$ cat src/rtl/alu.sv
// Multi-cycle signed ALU for use as a small arithmetic co-processor.
// Operations: add, subtract, shift-add multiply (8 cycles) and restoring
// divide (16 cycles). Start/done handshake; the result is held until the
// next operation is started.
//
// Ports:
//   clk        rising-edge clock
//   reset      asynchronous active-low reset
//   start      operation request, sampled when not busy
//   op_select  00 add, 01 sub, 10 mul, 11 div
//   op1        signed 16-bit operand A
//   op2        signed 8-bit operand B
//   res        signed result; for div {quotient[7:0], remainder[7:0]}
//   done       high while res holds a valid result
module alu (
    input  logic        clk,
    input  logic        reset,
    input  logic        start,
    input  logic [1:0]  op_select,
    input  logic [15:0] op1,
    input  logic [7:0]  op2,
    output logic [15:0] res,
    output logic        done
);

    typedef enum logic [1:0] {StIdle, StBusy, StDone} state_e;

    localparam logic [1:0] OpAdd = 2'b00;
    localparam logic [1:0] OpSub = 2'b01;
    localparam logic [1:0] OpMul = 2'b10;
    localparam logic [1:0] OpDiv = 2'b11;

    state_e      state_q, state_d;
    logic [1:0]  op_q, op_d;
    logic [15:0] a_q, a_d;
    logic [7:0]  b_q, b_d;
    // Magnitudes are unsigned, so |-32768| and |-128| fit without overflow.
    logic [15:0] mag_a_q, mag_a_d;
    logic [7:0]  mag_b_q, mag_b_d;
    logic [23:0] acc_q, acc_d;
    logic [8:0]  rem_q, rem_d;
    // Dividend shifts out at the top while quotient bits shift in at the bottom.
    logic [15:0] dvd_q, dvd_d;
    logic [3:0]  cnt_q, cnt_d;
    logic [15:0] res_q, res_d;
    logic        done_q, done_d;

    logic [23:0] mul_term;
    logic [23:0] prod_s;
    logic [8:0]  rem_sh;
    logic [8:0]  rem_new;
    logic        qbit;
    logic [15:0] q_s;
    logic [7:0]  r_s;

    always_comb begin
        state_d  = state_q;
        op_d     = op_q;
        a_d      = a_q;
        b_d      = b_q;
        mag_a_d  = mag_a_q;
        mag_b_d  = mag_b_q;
        acc_d    = acc_q;
        rem_d    = rem_q;
        dvd_d    = dvd_q;
        cnt_d    = cnt_q;
        res_d    = res_q;
        done_d   = done_q;
        mul_term = '0;
        prod_s   = '0;
        rem_sh   = '0;
        rem_new  = '0;
        qbit     = 1'b0;
        q_s      = '0;
        r_s      = '0;

        unique case (state_q)
            StIdle, StDone: begin
                if (start) begin
                    op_d    = op_select;
                    a_d     = op1;
                    b_d     = op2;
                    mag_a_d = op1[15] ? (~op1 + 16'd1) : op1;
                    mag_b_d = op2[7] ? (~op2 + 8'd1) : op2;
                    acc_d   = '0;
                    rem_d   = '0;
                    dvd_d   = op1[15] ? (~op1 + 16'd1) : op1;
                    cnt_d   = '0;
                    done_d  = 1'b0;
                    state_d = StBusy;
                end
            end
            StBusy: begin
                cnt_d = cnt_q + 4'd1;
                case (op_q)
                    OpAdd: begin
                        res_d   = a_q + {{8{b_q[7]}}, b_q};
                        done_d  = 1'b1;
                        state_d = StDone;
                    end
                    OpSub: begin
                        res_d   = a_q - {{8{b_q[7]}}, b_q};
                        done_d  = 1'b1;
                        state_d = StDone;
                    end
                    OpMul: begin
                        mul_term = mag_b_q[cnt_q[2:0]] ? ({8'd0, mag_a_q} << cnt_q) : 24'd0;
                        acc_d    = acc_q + mul_term;
                        if (cnt_q == 4'd7) begin
                            prod_s  = (a_q[15] ^ b_q[7]) ? (~acc_d + 24'd1) : acc_d;
                            res_d   = prod_s[15:0];
                            done_d  = 1'b1;
                            state_d = StDone;
                        end
                    end
                    OpDiv: begin
                        rem_sh = {rem_q[7:0], dvd_q[15]};
                        if (rem_sh >= {1'b0, mag_b_q}) begin
                            rem_new = rem_sh - {1'b0, mag_b_q};
                            qbit    = 1'b1;
                        end else begin
                            rem_new = rem_sh;
                        end
                        rem_d = rem_new;
                        dvd_d = {dvd_q[14:0], qbit};
                        if (cnt_q == 4'd15) begin
                            q_s = (a_q[15] ^ b_q[7]) ? (~dvd_d + 16'd1) : dvd_d;
                            // Remainder magnitude is below 128, so its 8-bit negation fits.
                            r_s = a_q[15] ? (~rem_new[7:0] + 8'd1) : rem_new[7:0];
                            if (b_q == 8'd0) begin
                                res_d = {8'hFF, a_q[7:0]};
                            end else begin
                                res_d = {q_s[7:0], r_s};
                            end
                            done_d  = 1'b1;
                            state_d = StDone;
                        end
                    end
                    default: ;
                endcase
            end
            default: state_d = StIdle;
        endcase
    end

    always_ff @(posedge clk or negedge reset) begin
        if (!reset) begin
            state_q <= StIdle;
            op_q    <= '0;
            a_q     <= '0;
            b_q     <= '0;
            mag_a_q <= '0;
            mag_b_q <= '0;
            acc_q   <= '0;
            rem_q   <= '0;
            dvd_q   <= '0;
            cnt_q   <= '0;
            res_q   <= '0;
            done_q  <= 1'b0;
        end else begin
            state_q <= state_d;
            op_q    <= op_d;
            a_q     <= a_d;
            b_q     <= b_d;
            mag_a_q <= mag_a_d;
            mag_b_q <= mag_b_d;
            acc_q   <= acc_d;
            rem_q   <= rem_d;
            dvd_q   <= dvd_d;
            cnt_q   <= cnt_d;
            res_q   <= res_d;
            done_q  <= done_d;
        end
    end

    assign res  = res_q;
    assign done = done_q;

endmodule

$ cat config.mk
export PLATFORM = asap7
export DESIGN_NAME = alu
export DESIGN_NICKNAME = d
export VERILOG_FILES = /design/src/rtl/alu.sv
export SDC_FILE = /design/constraint.sdc
export NUM_CORES = 1
export LEC_CHECK = 0
export BUFFER_PORTS_ARGS = -buffer_cell BUFx4_ASAP7_75t_R
export CORE_MARGIN = 1.5
export CORE_UTILIZATION = 40
export CORNER = BC
export CTS_CLUSTER_DIAMETER = 8
export CTS_CLUSTER_SIZE = 25
export DETAILED_ROUTE_END_ITERATION = 12
export GPL_TIMING_DRIVEN = 0
export PLACE_DENSITY_LB_ADDON = 0.3
export SKIP_LAST_GASP = 1
export SYNTH_ARGS = -nofsm -noshare
export SYNTH_HDL_FRONTEND = slang
export SYNTH_SLANG_ARGS = --single-unit
$ cat constraint.sdc
# times in ps, capacitances in fF
create_clock -name clk -period 690 [get_ports clk]
set_input_delay 103.5 -clock clk [delete_from_list [all_inputs] [get_ports clk]]
set_output_delay 103.5 -clock clk [all_outputs]
set_load 5 [all_outputs]
Word-level counts from Yosys, hierarchy flattened
Cells that the tools add are included.
{"block": "totals", "elab_cells": 97, "ff_bits": 121, "input_bits": 29}
{"block": "classes", "order_cmp": 2, "reduce_logical": 13, "eq_ne": 14, "bitwise": 6, "n_shift": 1, "n_addsub": 10, "n_mux": 39}
{"cell": "$mux W16", "n": 7}
{"cell": "$mux W24", "n": 3}
{"cell": "$mux W8", "n": 8}
{"cell": "$pmux W16 S4", "n": 1}
{"cell": "$pmux W24 S2", "n": 1}
{"cell": "$add A16 B1 Y16 const B", "n": 2}
{"cell": "$not A16 Y16", "n": 2}
{"cell": "$pmux W16 S2", "n": 1}
{"cell": "$add A24 B24 Y24", "n": 1}
{"cell": "$add A8 B1 Y8 const B", "n": 3}
{"cell": "$not A8 Y8", "n": 3}
{"cell": "$shl A16 B4 Y24", "n": 1}
{"cell": "$add A16 B16 Y16", "n": 1}
{"cell": "$pmux W8 S2", "n": 1}
{"cell": "$sub A16 B16 Y16", "n": 1}
{"cell": "$reduce_and A3 Y1", "n": 4}
{"cell": "$ge A9 B8 Y1", "n": 1}
{"cell": "$logic_not A8 Y1", "n": 1}
{"cell": "$ne A2 B2 Y1 const B", "n": 4}
{"cell": "$pmux W4 S2", "n": 1}
{"cell": "$sub A8 B8 Y8", "n": 1}
{"cell": "$mux W1", "n": 7}
{"cell": "$eq A2 B2 Y1 const B", "n": 3}
{"cell": "$mux W2", "n": 3}
{"cell": "19 further kinds", "n": 24}

Depth between registers and ports, before layout
Gate-level depths: netlist (run 1).
{"block": "logic_depth", "ltp_word": 10, "mapped_depth": 24, "mapped_depth_nobuf": 23}

Worst setup path before layout (run 1)
Ideal clock, no wire load.
{"block": "synth_timing", "kind": "reg2reg", "startpoint": "register op_q[1]", "endpoint": "register res_q[15] (netlist: res[15])", "t_arrival_ps": 503.9, "slack_ps": 179.3, "path_stages_with_launch": 25, "path_buffers": 2, "period_less_slack_ps": 510.7, "path_cell_list": "DFFASRHQNx1 BUFx2 BUFx2 AO21x1 XNOR2x2 FAx1 MAJx2 MAJx2 MAJx2 MAJx2 MAJx2 OA22x2 OR2x2 OA21x2 AOI21x1 FAx1 OR3x1 INVx1 AO21x1 XNOR2x2 AO221x1 AO21x1 INVx1 AND4x2 NOR3x1"}
{"block": "synth_between", "elab_chain_len": 3, "elab_cells_between_ends": 8, "classes_between": "5 x eq/ne; 1 x mux; 2 x reduce/logical"}
{"element": "start, declared", "line_no": "34", "source": "logic [1:0] op_q, op_d;"}
{"element": "start signal, assigned", "line_no": "162", "source": "op_q <= op_d;"}
{"element": "$eq A2 B2 Y1", "line_no": "95", "source": "case (op_q)"}
{"element": "$ne A2 B2 Y1 (no line)"}
{"element": "$reduce_and A3 Y1 (no line)"}
{"element": "end signal, assigned", "line_no": "171", "source": "res_q <= res_d;"}
{"element": "end, declared", "line_no": "45", "source": "logic [15:0] res_q, res_d;"}
Several ways; a longest one is shown, not always the timed one.
A chain may end at the register's enable or synchronous reset.

Worst setup path after layout (run 1)
Ends and elaborated chain as after synthesis.

==> results.cfg, run 1 <==
[run_status]
outcome = finished, final reports clean

[sta]
finalSetupViolCount = 0
tns_ps = 0
worst_clock_skew_ps = 5.20
period_needed_ps = 551
fmax_ghz = 1.82
max_slew_margin_pct = 62.1
maxSlewViolCount = 0
hold_viol = 0
finalCritPeriodShare_pct = 79.8
rsz0062_at_grt = no
hold-worst-slack_ps = 38.6
worst_pin_slew_ps = 121

[place]
place_area_um2 = 165
dp_cells = 1461
port_buffers = 45
hpwlAfterDp_um = 3130
gp_congestion = 0.616

[cells_and_area]
area_growth_pct = 10.4
final_nets = 1366
diodes = 0
fin_area_um2 = 167
fin_cells = 1478
drive_above_1_share_pct = 37.0

[cts]
clkTransAtPathRegs_ps = 26
cts_setup_buffers = 0
cts_hold_buf = 0
cts_buffer_depth = 2
postCtsResizedCells = 0
cts_tree = done
h-tree-depth = 3
cts-root-buf = BUFx4
cts_buffers = 9
cts_sinks = 111
insertion_delay_ps = 53

[floorplanning]
io_pins = 46
coreArea_um2 = 373
die_area_um2 = 504
die_h_um = 22.5
start_util_pct = 40.6
die_x_um = 22.5
rows = 71

[worst_setup_path]
timing.rr.start = op_q[1]$_DFFE_PN0P_
cp_max_fo = 10
path_class = flip-flop to flip-flop
end_kind = flip-flop
cp.required_ps = 740
crit_arrival_ps = 601
crit_path_start_kind = flip-flop
crit_path_start = op_q[1]$_DFFE_PN0P_

[detailed_routing]
drc = 0
routed_wl_um = 3940
wl_per_cell_um = 2.67
vias = 12090
vias_per_cell = 8.18
drtIter0Drc = 350
antenna_left = 0
drt_first_pass_iters = 4

[hold_path]
min-delay-start = res[12]$_DFFE_PN0P_
hold_class = flip-flop to flip-flop

[pwr]
power_leakage_nw = 97.8
p_per_area_nw_per_um2 = 17300
ir_worst_vdd_v = 0.00521

[synthesis]
yosys-top-cells-count = AO21x1 (121), DFFASRHQNx1 (111), INVx1 (94)
syn_avg_cell_area_um2 = 0.130
yosys_warnings = 1
synth_flop_cell = DFFASRHQNx1
synthesis.area_um2 = 151
yosysMostFrequentCell = AO21x1
synth-seq-cells = 111
yosysUniqueCellTypes = 51
ys_top_cells_by_area = DFFASRHQNx1 (28%), XNOR2x2 (8.2%), AO21x1 (7.0%), OA21x2 (5.7%), NAND2x1 (4.2%)
seq_area_frac_synth_pct = 27.8
synthArstFlopShare_pct = 100
syn_inst = 1164
yosysTopAreaCell = DFFASRHQNx1
synth_top_area_share_pct = 27.8

[grt]
grt_pass1_vias = 10160
grt_pass1_wl_um = 5920
grt_max_degree = 112
grt-ovfl-total = 0
grtUsageTotal_pct = 9.22

[flow_run]
max-cap-violations = 0
## flip-flops by register name, indices dropped and copies added (netlist names), 7 cells and up
| register | flops |
|---|---|
| a_q | 16 |
| acc_q | 16 |
| dvd_q | 16 |
| res | 16 |
| mag_a_q | 15 |
| b_q | 8 |
| rem_q | 8 |
| mag_b_q | 7 |
## worst paths after layout
kind                                        end  slack (ps)  cells past startpoint
min                         res[12]$_DFFE_PN0P_          39                      1
min in group asynchronous    res[3]$_DFFE_PN0P_          57                      1
min reg2reg                 res[12]$_DFFE_PN0P_          39                      1
max                         res[15]$_DFFE_PN0P_         139                     24
max reg2reg                 res[15]$_DFFE_PN0P_         139                     24
max in group asynchronous  rem_q[5]$_DFFE_PN0P_         536                      2
## stage by stage
| step | util, % | total power [mW] | setup WS (ps) |
|---|---|---|---|
| after floorplan | - | 2.46 | 179 |
| after global placement | 44.3 | 2.73 | 150 |
| after detailed placement | 44.3 | 2.74 | 149 |
| after CTS | 44.8 | 2.88 | 144 |
| after global routing | 44.9 | 2.99 | 126 |
| final | 44.9 | 2.89 | 139 |
## worst max-delay path, stage by stage (launching register included)
cell         delay (ps)
DFFASRHQNx1          53
BUFx2                30
BUFx2                28
AO21x1               19
XNOR2x2              23
FAx1                 26
MAJx2                31
MAJx2                20
MAJx2                20
MAJx2                22
MAJx2                22
OA22x2               18
OR2x2                19
OA21x2               19
AOI21x1              12
FAx1                 22
OR3x1                25
INVx1                 7
AO21x1               15
XNOR2x2              25
AO221x1              20
AO21x1               22
INVx1                11
AND4x2               27
NOR3x1               10
## cell families (layout without fill, tap and decap cells)
group           Yosys count  in the layout  synth area share [%]
flops                   111            111                  27.8
other cells               1            111                0.0289
simple gates            339            339                  20.8
compound gates          404            404                  30.1
xor+xnor                108            108                  11.5
buf+inv                 173            235                  7.07
fa+ha+maj                28             28                  2.72
## layout make-up
| type | count | area [um2] |
|---|---|---|
| clock buffer | 13 | 1.57 |
| buffer | 77 | 6.47 |
| timing repair buffer | 46 | 4.91 |
| multi-input combinational | 879 | 98.6 |
| tap | 142 | 4.14 |
| inverter | 96 | 4.23 |
| sequential | 111 | 42.1 |
| fill | 1888 | 206 |
| tie | 111 | 4.86 |
| clock inverter | 3 | 0.277 |
## layer usage
layer | vias to the layer above | routed length [um] | part of all wire, % | global-route usage [%]
M4 | 50 | 458 | 12 | 2.21
M7 | - | 0 | 0 | 0
M5 | 6 | 53 | 1.3 | 1.15
M3 | 824 | 1830 | 46 | 17.3
M6 | 0 | 4 | 0.10 | 0
M1 | 4353 | - | - | -
M2 | 6857 | 1590 | 40 | 24.2
## power by group
group          internal, mW  switching (mW)
sequential            0.367          0.0968
clock                0.0591          0.0839
combinational          1.16            1.13
total                  1.58            1.31
## placed cells by master (no fill, tap or decap), drive strengths merged, types with 22 or more instances in the layout
| cell | Yosys | layout |
|---|---|---|
| AND2 | 51 | 51 |
| AO221 | 26 | 26 |
| NAND2 | 74 | 74 |
| AO21 | 124 | 124 |
| OA211 | 50 | 50 |
| NOR2 | 34 | 34 |
| AND3 | 64 | 64 |
| TIEHI | 1 | 111 |
| BUF | 77 | 136 |
| INV | 96 | 99 |
| OR3 | 52 | 52 |
| XNOR2 | 81 | 81 |
| OA21 | 85 | 85 |
| MAJ | 22 | 22 |
| XOR2 | 27 | 27 |
| OAI21 | 34 | 34 |
| DFFASRHQN | 111 | 111 |
No activity file was read; power rests on OpenSTA's default activity.
==> inputs of run 2 (changes only) <==
--- a/config.mk
+++ b/config.mk
@@ -5,6 +5,7 @@
 export SDC_FILE = /design/constraint.sdc
 export NUM_CORES = 1
 export LEC_CHECK = 0
+export ABC_AREA = 1
 export BUFFER_PORTS_ARGS = -buffer_cell BUFx4_ASAP7_75t_R
 export CORE_MARGIN = 1.5
 export CORE_UTILIZATION = 40
==> constraint.sdc (replaced) <==
# times in ps, capacitances in fF
create_clock -name clk -period 465 [get_ports clk]
set_input_delay 69.75 -clock clk [delete_from_list [all_inputs] [get_ports clk]]
set_output_delay 69.75 -clock clk [all_outputs]
set_load 5 [all_outputs]
==> results.cfg, run 2 <==
[cells_and_area]
drive_above_1_share_pct = 21.7
fin_cells = 1593
n_fill_cell = 2029
fin_area_um2 = 172
final_nets = 1479
fin_util_pct = 45.1
layout_commonest_cell = INVx1
multi_input_comb_area_um2 = 100
area_growth_pct = 11.2
mostFrequentLayoutCells = INVx1 (182), NOR2x1 (159), AO21x1 (137), NAND2x1 (119)
seq_area_um2 = 42.1
diodes = 0

[pwr]
swShare_pct = 52.6
p_int_mw = 2.10
p_per_area_nw_per_um2 = 25600
p_clk_share_pct = 4.8
power_leakage_nw = 94.5
finalPower_mw = 4.42
combPwrFrac_pct = 78.7
ir_worst_vdd_v = 0.00617
seqPwrFrac_pct = 16.5
switchingPower_mw = 2.32

[synthesis]
syn_avg_cell_area_um2 = 0.122
ys_top_cells_by_area = DFFASRHQNx1 (27%), NOR2x1 (9.1%), AO21x1 (7.7%), XOR2x2 (7.2%), AOI21x1 (6.9%)
yosys_warnings = 1
synth-seq-cells = 111
yosysUniqueCellTypes = 42
synthArstFlopShare_pct = 100
seq_area_frac_synth_pct = 27.2
synth_top_area_share_pct = 27.2
yosysTopAreaCell = DFFASRHQNx1
yosysMostFrequentCell = INVx1
syn_inst = 1270
synth_flop_cell = DFFASRHQNx1
synthesis.area_um2 = 155
yosys-top-cells-count = INVx1 (185), NOR2x1 (161), AO21x1 (137)

[detailed_routing]
wl_per_cell_um = 2.34
vias = 11522
drt_first_pass_iters = 4
drtIter0Drc = 258
drc = 0
vias_per_cell = 7.23
routed_wl_um = 3730
antenna_left = 0

[sta]
fmax_ghz = 2.23
hold_viol = 0
period_needed_ps = 449
worst_clock_skew_ps = 6.63
worst_pin_slew_ps = 122
maxSlewViolCount = 0
finalSetupViolCount = 0
finalCritPeriodShare_pct = 96.6
worst_slack_ps = 15.7
tns_ps = 0
hold-worst-slack_ps = 24.9
max_slew_margin_pct = 61.8

[grt]
grtUsageTotal_pct = 8.76
grt-ovfl-total = 0
grt_pass1_wl_um = 5630
grt_max_degree = 112
grt_pass1_vias = 10108

[worst_setup_path]
cp.required_ps = 505
path_class = flip-flop to flip-flop
crit_path_start_kind = flip-flop
critPathSlowestCell = DFFASRHQNx1
crit_family = simple AND/OR/NAND/NOR gates
crit_end = res[14]$_DFFE_PN0P_
r2r-end = res[14]$_DFFE_PN0P_
crit_arrival_ps = 490
rrSetupSlack_ps = 16
r2r_cells = 24
cp_max_fo = 5
path_cells = BUFx6f > AND2x4 > NAND2x2 > NOR2x2 > AND3x4 > NAND2x1 > AND2x2 > XOR2x2 > NOR2x1 > INVx2 > NAND2x1 > OA21x2 > NAND2x1 > AOI21x1 > MAJx2 > MAJx2 > FAx1 > INVx1 > FAx1 > XOR2x2 > XOR2x2 > AO21x1 > AOI21x1 > AOI21x1
worst-path-stages = 24
crit_path_start = b_q[0]$_DFFE_PN0P_
cp.buffers_inverters = 3
end_kind = flip-flop
cpPeakStageDelay_ps = 46
timing.rr.start = b_q[0]$_DFFE_PN0P_

[place]
gp_congestion = 0.607
port_buffers = 44
dp_slack_ps = -22.8
hpwlAfterDp_um = 3040
dp_cells = 1568
place_area_um2 = 168

[floorplanning]
rows = 72
die_h_um = 22.7
coreArea_um2 = 382
start_util_pct = 40.6
die_x_um = 22.7
io_pins = 46
die_area_um2 = 515

[cts]
cts_tree = done
cts_buffer_depth = 2
cts_buffers = 9
h-tree-depth = 3
cts-root-buf = BUFx4
clkTransAtPathRegs_ps = 28
insertion_delay_ps = 57
cts_sinks = 111

[run_status]
outcome = finished, final reports clean

[hold_path]
hold_class = input port to asynchronous set/reset pin

[flow_run]
max-cap-violations = 0
[run 2: how the worst min path moves through the flow]
| stage | end | from | depth (start not counted) | slack [ps] |
|---|---|---|---|---|
| 2_1_floorplan | dvd_q[12]$_DFFE_PN0P_ | dvd_q[12]$_DFFE_PN0P_ | 1 | 37 |
| 6_report | acc_q[11]$_DFFE_PN0P_ | reset | 1 | 25 |
| 3_3_place_gp | dvd_q[14]$_DFFE_PN0P_ | dvd_q[14]$_DFFE_PN0P_ | 1 | 38 |
| 5_1_grt | acc_q[11]$_DFFE_PN0P_ | reset | 1 | 23 |
| 3_5_place_dp | dvd_q[12]$_DFFE_PN0P_ | dvd_q[12]$_DFFE_PN0P_ | 1 | 38 |
| 4_1_cts | b_q[6]$_DFFE_PN0P_ | op2[6] | 2 | 29 |
[run 2: power groups by stage]
stage | combinational (mW) | clock (mW) | sequential (mW)
2_1_floorplan | 3.03 | 0 | 0.700
3_3_place_gp | 3.41 | 0 | 0.733
3_5_place_dp | 3.42 | 0 | 0.734
4_1_cts | 3.43 | 0.218 | 0.724
5_1_grt | 3.62 | 0.227 | 0.736
6_report | 3.48 | 0.214 | 0.727
[run 2: worst reg2reg max path, stage delays in order, from the launching register on]
cell and delay [ps]:
DFFASRHQNx1 46, BUFx6f 17, AND2x4 18, NAND2x2 11
NOR2x2 11, AND3x4 20, NAND2x1 12, AND2x2 19
XOR2x2 27, NOR2x1 11, INVx2 10, NAND2x1 7
OA21x2 19, NAND2x1 10, AOI21x1 11, MAJx2 20
MAJx2 21, FAx1 19, INVx1 17, FAx1 19
XOR2x2 29, XOR2x2 24, AO21x1 15, AOI21x1 11
AOI21x1 12
[run 2: per-layer routing]
metal	GRT usage [%]	vias to the layer above	routed length (um)
M1	-	4369	-
M2	21.2	6507	1470
M3	18.2	593	1890
M4	1.48	49	305
M5	1.41	2	54
M6	0	2	0
M7	0.132	-	6
[run 2: timing repair]
item,CTS,global route
hold buffers,0,0
gates resized for setup,4,9
pin swaps,0,7
setup buffers,0,8
endpoints found under the setup margin,3,1
[run 2: layout make-up]
type                       instances  area share (%)
multi-input combinational        915            58.2
clock buffer                      10           0.634
sequential                       111            24.4
buffer                            51            2.64
clock inverter                     6           0.719
tap                              144            2.44
inverter                         192            4.97
tie                              111            2.82
timing repair buffer              53            3.20
[run 2: cells by family after synthesis]
| logic type | synth area share [%] |
|---|---|
| other cells | 0.0282 |
| buf+inv | 8.35 |
| simple gates | 25.8 |
| flops | 27.2 |
| fa+ha+maj | 1.38 |
| xor+xnor | 9.22 |
| compound gates | 28.1 |
==> inputs of run 3 (changes only) <==
==> constraint.sdc (replaced) <==
# times in ps, capacitances in fF
create_clock -name clk -period 410 [get_ports clk]
set_input_delay 61.5 -clock clk [delete_from_list [all_inputs] [get_ports clk]]
set_output_delay 61.5 -clock clk [all_outputs]
set_load 5 [all_outputs]
==> results.cfg, run 3 (synthesis results as in run 2) <==
[run_status]
outcome = finished, violations left
failed_checks = negative setup slack

[pwr]
p_clk_share_pct = 4.1
p_per_area_nw_per_um2 = 29900
combPwrFrac_pct = 80.5
p_int_mw = 2.64
power_leakage_nw = 101
swShare_pct = 50.6
ir_worst_vdd_v = 0.00683
seqPwrFrac_pct = 15.4
switchingPower_mw = 2.71

[cts]
clkTransAtPathRegs_ps = 26
cts_buffer_depth = 2
insertion_delay_ps = 55
cts-root-buf = BUFx4
cts_tree = done
cts_sinks = 111
cts_buffers = 9
h-tree-depth = 3

[worst_setup_path]
crit_arrival_ps = 479
rrSetupSlack_ps = -28
cp_max_fo = 3
end_kind = flip-flop
path_class = flip-flop to flip-flop
r2r-end = res[14]$_DFFE_PN0P_
crit_path_start_kind = flip-flop
r2r_cells = 23
timing.rr.start = b_q[0]$_DFFE_PN0P_
cp.required_ps = 450

[cells_and_area]
n_fill_cell = 1996
layout_commonest_cell = INVx1
mostFrequentLayoutCells = INVx1 (178), NOR2x1 (152), AO21x1 (135), NAND2x1 (113)
area_growth_pct = 15.5
diodes = 0
drive_above_1_share_pct = 26.2
fin_util_pct = 46.8
fin_area_um2 = 179
final_nets = 1541

[detailed_routing]
vias_per_cell = 7.09
drtIter0Drc = 192
vias = 11732
wl_per_cell_um = 2.27
routed_wl_um = 3760
drt_first_pass_iters = 4
antenna_left = 0
drc = 0

[grt]
grt-ovfl-total = 0
grt_pass1_vias = 10135
grt_max_degree = 112
grt_pass1_wl_um = 5580
grtUsageTotal_pct = 8.67

[sta]
period_needed_ps = 438
finalCritPeriodShare_pct = 107
maxSlewViolCount = 0
hold_viol = 0
finalSetupViolCount = 3
max_slew_margin_pct = 58.7
fmax_ghz = 2.28
worst_clock_skew_ps = 4.97
worst_slack_ps = -28.5
worst_pin_slew_ps = 132
rsz0062_at_grt = yes

[hold_path]
hold_class = input port to asynchronous set/reset pin

[floorplanning]
rows = 72
die_area_um2 = 515
coreArea_um2 = 382
die_h_um = 22.7
io_pins = 46
start_util_pct = 40.6
die_x_um = 22.7

[place]
port_buffers = 44
dp_slack_ps = -49.8
gp_congestion = 0.599
hpwlAfterDp_um = 3010
place_area_um2 = 169

[flow_run]
max-cap-violations = 0
[run 3: cell types whose count changed in the layout (fill, tap and decap cells not counted), sizes merged]
cell | before | now
INV | 195 | 193
BUF | 114 | 177
[run 3: what timing repair did]
action,in CTS,in global routing
cloned,0,0
setup buffers,16,55
setup endpoints to repair,7,7
hold buffers,0,0
pin swaps,5,54
gates resized for setup,8,27
[run 3: how the worst max path moves through the flow]
stage                   startpoint             endpoint  slack (ps)  cells after the start
6_report        b_q[0]$_DFFE_PN0P_  res[14]$_DFFE_PN0P_         -28                     23
5_1_grt         b_q[0]$_DFFE_PN0P_  res[14]$_DFFE_PN0P_         -48                     24
4_1_cts         b_q[0]$_DFFE_PN0P_  res[14]$_DFFE_PN0P_         -33                     24
3_5_place_dp   op_q[1]$_DFFE_PN0P_  res[14]$_DFFE_PN0P_         -50                     22
3_3_place_gp   op_q[1]$_DFFE_PN0P_  res[14]$_DFFE_PN0P_         -46                     22
2_1_floorplan  op_q[1]$_DFFE_PN0P_  res[14]$_DFFE_PN0P_         -21                     22
[run 3: routing by layer]
layer  wire length [um]  vias up  track usage, %
M1                    -     4493               -
M2                 1490     6581            21.0
M3                 1870      609            17.5
M4                  307       49            1.68
M5                   87        0            1.88
M6                    0        0               0
M7                    0        -               0
[run 3: per-stage QoR]
step                      hold slack [ps]  power (mW)  std cells  TNS (ps)
after floorplan                      36.8        4.24       1380     -21.4
after global placement               37.7        4.71       1568      -107
after detailed placement             37.9        4.73       1568      -120
after CTS                            21.8        5.04       1599     -47.9
after global routing                 13.6        5.54       1654     -90.0
final                                17.1        5.35       1654     -39.2
[run 3: power groups by stage]
stage               registers [mW]  logic [mW]  clock network [mW]
floorplan                    0.796        3.45                   0
global placement             0.834        3.87                   0
detailed placement           0.835        3.89                   0
CTS                          0.821        3.99               0.224
global route                 0.836        4.47               0.236
finish                       0.826        4.30               0.220
[run 3: worst max-delay path: stages (launching register included)]
cell         delay (ps)
DFFASRHQNx1          51
AND2x4               20
NAND2x2              11
NOR2x2               11
AND3x4               22
NAND2x2               9
AND2x4               16
XOR2x2               26
NOR2x1               11
INVx2                10
NAND2x1               7
OA21x2               19
NAND2x1              11
AOI21x1               9
MAJx2                20
MAJx2                20
FAx1                 19
INVx1                17
FAx1                 22
XOR2x2               30
XOR2x2               24
AO21x1               15
AOI21x1              10
AOI21x1              11
[run 3: cell type report]
cell class	count	area (um2)	area share [%]
inverter	192	8.63	4.82
tap	144	4.20	2.35
buffer	50	4.48	2.50
clock inverter	4	1.08	0.603
multi-input combinational	915	101	56.5
timing repair buffer	116	11.4	6.36
clock buffer	11	1.06	0.595
tie	111	4.86	2.71
sequential	111	42.1	23.5
